[src/rtl/rv32imc_types.sv]
// Shared execute-stage types: multiplier op encoding and the pipeline stage record.
package rv32imc_types;

    typedef enum logic [1:0] {
        MUL_LO  = 2'b00,
        MUL_H   = 2'b01,
        MUL_HSU = 2'b10,
        MUL_HU  = 2'b11
    } mul_op_t;

    // Default widths for the stage record; modules with other XLEN/TAG_W declare
    // a local struct with the same {valid, data, tag} field order.
    localparam int unsigned MUL_XLEN  = 32;
    localparam int unsigned MUL_TAG_W = 5;

    typedef struct packed {
        logic                 valid;
        logic [MUL_XLEN-1:0]  data;
        logic [MUL_TAG_W-1:0] tag;
    } mul_stage_t;

    // Every op except MUL_LO returns the upper half of the product.
    function automatic logic mul_takes_high(mul_op_t op);
        return op != MUL_LO;
    endfunction

endpackage

[src/rtl/multiplier_core.sv]
// Combinational (XLEN+1)x(XLEN+1) signed multiply with result-half select.
// Kept free of registers so synthesis can retime the downstream stages into it.
module multiplier_core
    import rv32imc_types::*;
#(
    parameter int unsigned XLEN = 32
) (
    input  logic [XLEN-1:0] op_a_i,
    input  logic [XLEN-1:0] op_b_i,
    input  mul_op_t         op_i,
    output logic [XLEN-1:0] result_o
);

    logic [XLEN:0]       a_ext;
    logic [XLEN:0]       b_ext;
    logic [2*XLEN+1:0]   a_wide;
    logic [2*XLEN+1:0]   b_wide;
    logic [2*XLEN+1:0]   prod;
    logic                unused_prod_top;

    // Extend operands per op signedness, then multiply; sign-extending both to the
    // full product width makes an unsigned multiply yield the two's complement result.
    always_comb begin
        a_ext    = {((op_i == MUL_H) || (op_i == MUL_HSU)) & op_a_i[XLEN-1], op_a_i};
        b_ext    = {(op_i == MUL_H) & op_b_i[XLEN-1], op_b_i};
        a_wide   = {{(XLEN+1){a_ext[XLEN]}}, a_ext};
        b_wide   = {{(XLEN+1){b_ext[XLEN]}}, b_ext};
        prod     = a_wide * b_wide;
        result_o = mul_takes_high(op_i) ? prod[2*XLEN-1:XLEN] : prod[XLEN-1:0];
    end

    assign unused_prod_top = ^prod[2*XLEN+1:2*XLEN];

endmodule

[src/rtl/multiplier_pipelined.sv]
// Fully pipelined M-extension multiplier: product and half-select in stage 0,
// then DEPTH plain register stages. One global advance signal freezes all stages
// under backpressure; flush drops every in-flight op.
// Optional build macro MULTIPLIER_PERF_EN adds saturating perf_ops/perf_stall counters.
module multiplier_pipelined
    import rv32imc_types::*;
#(
    parameter int unsigned XLEN  = 32,  // >= 8
    parameter int unsigned DEPTH = 2,   // 0..8
    parameter int unsigned TAG_W = 5
) (
    input  logic             clk,
    input  logic             rst_n,
    input  logic             flush,
    input  logic             in_valid,
    output logic             in_ready,
    input  logic [XLEN-1:0]  in_a,
    input  logic [XLEN-1:0]  in_b,
    input  logic [1:0]       in_op,
    input  logic [TAG_W-1:0] in_tag,
    output logic             out_valid,
    input  logic             out_ready,
    output logic [XLEN-1:0]  out_data,
    output logic [TAG_W-1:0] out_tag
`ifdef MULTIPLIER_PERF_EN
    ,
    output logic [31:0]      perf_ops,
    output logic [31:0]      perf_stall
`endif
);

    typedef struct packed {
        logic             valid;
        logic [XLEN-1:0]  data;
        logic [TAG_W-1:0] tag;
    } stage_t;

    stage_t [DEPTH:0] stage_q;
    stage_t [DEPTH:0] stage_d;
    logic [XLEN-1:0]  prod_res;
    logic             adv;

    multiplier_core #(
        .XLEN (XLEN)
    ) u_core (
        .op_a_i   (in_a),
        .op_b_i   (in_b),
        .op_i     (mul_op_t'(in_op)),
        .result_o (prod_res)
    );

    // Whole pipe moves only if the last slot is empty or being drained.
    assign adv       = ~stage_q[DEPTH].valid | out_ready;
    assign in_ready  = adv;
    assign out_valid = stage_q[DEPTH].valid;
    assign out_data  = stage_q[DEPTH].data;
    assign out_tag   = stage_q[DEPTH].tag;

    // Next state: shift on advance (bubbles included), then flush kills all valids.
    always_comb begin
        stage_d = stage_q;
        if (adv) begin
            stage_d[0].valid = in_valid;
            stage_d[0].data  = prod_res;
            stage_d[0].tag   = in_tag;
            for (int i = 1; i <= int'(DEPTH); i++) begin
                stage_d[i] = stage_q[i-1];
            end
        end
        if (flush) begin
            for (int i = 0; i <= int'(DEPTH); i++) begin
                stage_d[i].valid = 1'b0;
            end
        end
    end

    // Pipeline registers with synchronous active-low reset (reset beats flush).
    always_ff @(posedge clk) begin
        if (!rst_n) begin
            stage_q <= '0;
        end else begin
            stage_q <= stage_d;
        end
    end

`ifdef MULTIPLIER_PERF_EN
    logic [31:0] perf_ops_q;
    logic [31:0] perf_ops_d;
    logic [31:0] perf_stall_q;
    logic [31:0] perf_stall_d;

    // Saturating counts of result handoffs and output stall cycles.
    always_comb begin
        perf_ops_d   = perf_ops_q;
        perf_stall_d = perf_stall_q;
        if (out_valid && out_ready && (perf_ops_q != '1)) begin
            perf_ops_d = perf_ops_q + 32'd1;
        end
        if (out_valid && !out_ready && (perf_stall_q != '1)) begin
            perf_stall_d = perf_stall_q + 32'd1;
        end
    end

    // Counter registers.
    always_ff @(posedge clk) begin
        if (!rst_n) begin
            perf_ops_q   <= '0;
            perf_stall_q <= '0;
        end else begin
            perf_ops_q   <= perf_ops_d;
            perf_stall_q <= perf_stall_d;
        end
    end

    assign perf_ops   = perf_ops_q;
    assign perf_stall = perf_stall_q;
`endif

endmodule

[config.mk]
export PLATFORM = asap7
export DESIGN_NAME = multiplier_pipelined
export DESIGN_NICKNAME = d
export VERILOG_FILES = /design/src/rtl/rv32imc_types.sv /design/src/rtl/multiplier_core.sv /design/src/rtl/multiplier_pipelined.sv
export SDC_FILE = /design/constraint.sdc
export NUM_CORES = 2
export LEC_CHECK = 0
export ABC_AREA = 0
export BUFFER_PORTS_ARGS = -buffer_cell BUFx4_ASAP7_75t_R
export CORE_UTILIZATION = 30
export CORNER = BC
export DETAILED_ROUTE_END_ITERATION = 10
export PLACE_DENSITY = 0.55
export SLEW_MARGIN = 30
export SYNTH_ARGS = -nofsm -noshare
export SYNTH_HDL_FRONTEND = slang
export SYNTH_SLANG_ARGS = --single-unit
[constraint.sdc]
# times in ps, capacitances in fF
create_clock -name clk -period 2350 [get_ports clk]
set_clock_uncertainty 15 [all_clocks]
set_input_delay 117.5 -clock clk [delete_from_list [all_inputs] [get_ports clk]]
set_output_delay 117.5 -clock clk [all_outputs]
set_load 5 [all_outputs]
==> flow_summary.toml <==
[logic_synthesis]
syn-instance-count = 5890
synth_ff_type = "DFFHQNx1"
synth_fp_nets = 6992
yosys.area_share.simple = 0.2204
synth_xor_area_frac = 0.1007
ys_ff_latch = 114
avgSynthCellArea_sq_um = 0.1040
yosys_warnings = 1
ys_types = 45
ys_async_sr_fraction = 0
yosysSeqAreaShare = 0.05428
syn_area_sq_um = 612.5
synth_fa_ha_area_frac = 0.3606
synth_compound_area_frac = 0.08189
synth_comb_area_leader = "adder cells"

[drt]
m4_wirelength_um = 1631
dr.pass1.iters = 5
drt-initial-drc-count = 1217
wl_m3_um = 6766
via_per_inst = 6.767
wirelength_m2_um = 5811
wire_per_inst_um = 2.350
final_antenna_net_count = 0
highest_layer = "M5"
via_count = 41290
drc = 0
drt-total-wl_um = 14340

[clock_tree]
path_clk_slew_ps = 9
cts_tree = "built"
clkLatencyLatePin_ps = 51
cts_made_buffers = 17
cts_setup_buffers = 0
htree_num_levels = 4
postCtsResizedCells = 0
cts_hold_buf = 0
clock-sinks = 114
clockBufferDepth = 2
root_buffer = "BUFx16f"

[die]
rows = 167
fp.dieW_um = 47.18
dieHeight_um = 47.18
io_pins = 115
die_area_sq_um = 2226
initial_utilization = 0.3009
core_area_sq_um = 2036

[critical_path]
crit_path_frequent_cell = "INVx1"
cp_slowest_cell = "FAx1"
reg2reg_to = "stage_q[11]"
worstSetupEndpointType = "flip-flop"
crit_required_ps = 2371
worstPathArrival_ps = 1019
critPathKind = "input pin to flip-flop"
cp-start-kind = "input pin"
reg2reg_from = "out_valid"
worst-path-max-fanout = 64
ff2ff_path_depth = 5
cpPeakStageDelay_ps = 86
rrSetupSlack_ps = 1929

[place]
io_buffer_count = 114
gp_congestion = 0.5855
placed_cell_area_sq_um = 610.3
hpwl_um = 11500
place_inst = 6064

[sta]
rsz0062_at_grt = "no"
slew_headroom = 0.3172
fin_crit_sh = 0.4249
fmax_mhz = 1001
hold_viol_final = 0
tns_ps = 0
finalSetupViolations = 0
layout_min_cycle_time_ps = 998.6
final-max-slew-violation-count = 0
tightest_slew_ps = 218.5

[cells_and_area]
area_delta_synth_final_pct = 1.626
drive_gt1_frac = 0.3287
mostFrequentLayoutCell = "INVx1"
final_area_sq_um = 622.4
fillers = 9654
multi_input_area_sq_um = 467.8
regArea_sq_um = 33.24
layout_common_cells = "1,930 x INVx1, 1,026 x FAx1, 972 x AND2x2"
final_nets = 6772
fin_cells = 6101
utilization = 0.3058
n_antenna_cell = 0

[hold_path]
whs_endpoint = "stage_q[23]"
holdPathStages = 1
hold_path_class = "flip-flop to flip-flop"
min-delay-start = "stage_q[23]"

[grt]
grt_pass1_wl_um = 22490
grt_max_degree = 100
gr-total-overflow = 0
grt_pass1_vias = 39880
grt_usage = 0.07929

[run]
drv_cap = 0

[status]
status = "completed"
==> cell usage after synthesis (all sizes together) (15+ instances only) <==
cell type  number  share of area
XNOR2         232          0.061
NOR2          106          0.015
XOR2          152          0.040
AO221          15         0.0036
AND2          977           0.14
AND4           24         0.0040
DFFHQN        114          0.054
MAJ            87          0.019
AO21          136          0.019
NAND2         265          0.038
AND3           58         0.0087
AO32           30         0.0057
INV          1932           0.14
OA211         141          0.027
OR3            33         0.0047
OAI21          15         0.0029
BUF           366          0.044
AOI21          28         0.0053
OA21           62          0.010
FA           1026           0.34
OR2            51         0.0073
==> layer usage <==
layer | global-route usage | up-vias
M6 | 0 | 0
M3 | 0.1522 | 2501
M5 | 0.004823 | 0
M2 | 0.2093 | 24840
M7 | 0 | -
M1 | - | 13860
M4 | 0.02050 | 85
==> stage by stage <==
stage / worst slack [ps] / hold slack, ps
global route: 1316 / 28.15
finish: 1351 / 27.37
floorplan: 1390 / 25.53
global placement: 1251 / 26.73
detailed placement: 1244 / 26.85
CTS: 1299 / 27.32
==> worst max path at each step <==
stage              from     endpoint  depth (start not counted)
2_1_floorplan  in_a[31]  stage_q[35]                         31
3_3_place_gp   in_b[31]  stage_q[29]                         30
3_5_place_dp   in_b[31]  stage_q[29]                         30
4_1_cts        in_b[31]  stage_q[33]                         30
5_1_grt        in_b[31]  stage_q[33]                         31
6_report       in_b[31]  stage_q[36]                         32
==> final cells by class <==
| cell class | instances | share of cell area |
|---|---|---|
| Multi-Input combinational cell | 3478 | 0.7515 |
| Inverter | 1932 | 0.1358 |
| Sequential cell | 114 | 0.05341 |
| Timing Repair Buffer | 127 | 0.02221 |
| Tap cell | 418 | 0.01958 |
| Clock buffer | 24 | 0.01584 |
| Clock inverter | 8 | 0.001616 |
==> logic make-up after synthesis <==
family | count (synthesis)
simple gates | 1526
fa+ha+maj | 1113
buf+inv | 2298
xor+xnor | 384
compound gates | 455
flops | 114
==> flip-flops by register name, indices dropped and copies added (netlist names) <==
name,cells
out_valid,1
stage_q,76
out_tag,5
out_data,32
==> worst max-delay path: cells and delay by family <==
family,cells,cell delay (ps)
xor gates and xnor gates,3,90
AOI/OAI and AO/OA,6,98
and+or+nand+nor,3,113
adders and majority gates,9,320
buffers and inverters,11,251
Power is not shown: default switching activity piles up to over one toggle a cycle in this logic, so the estimate is an artifact.
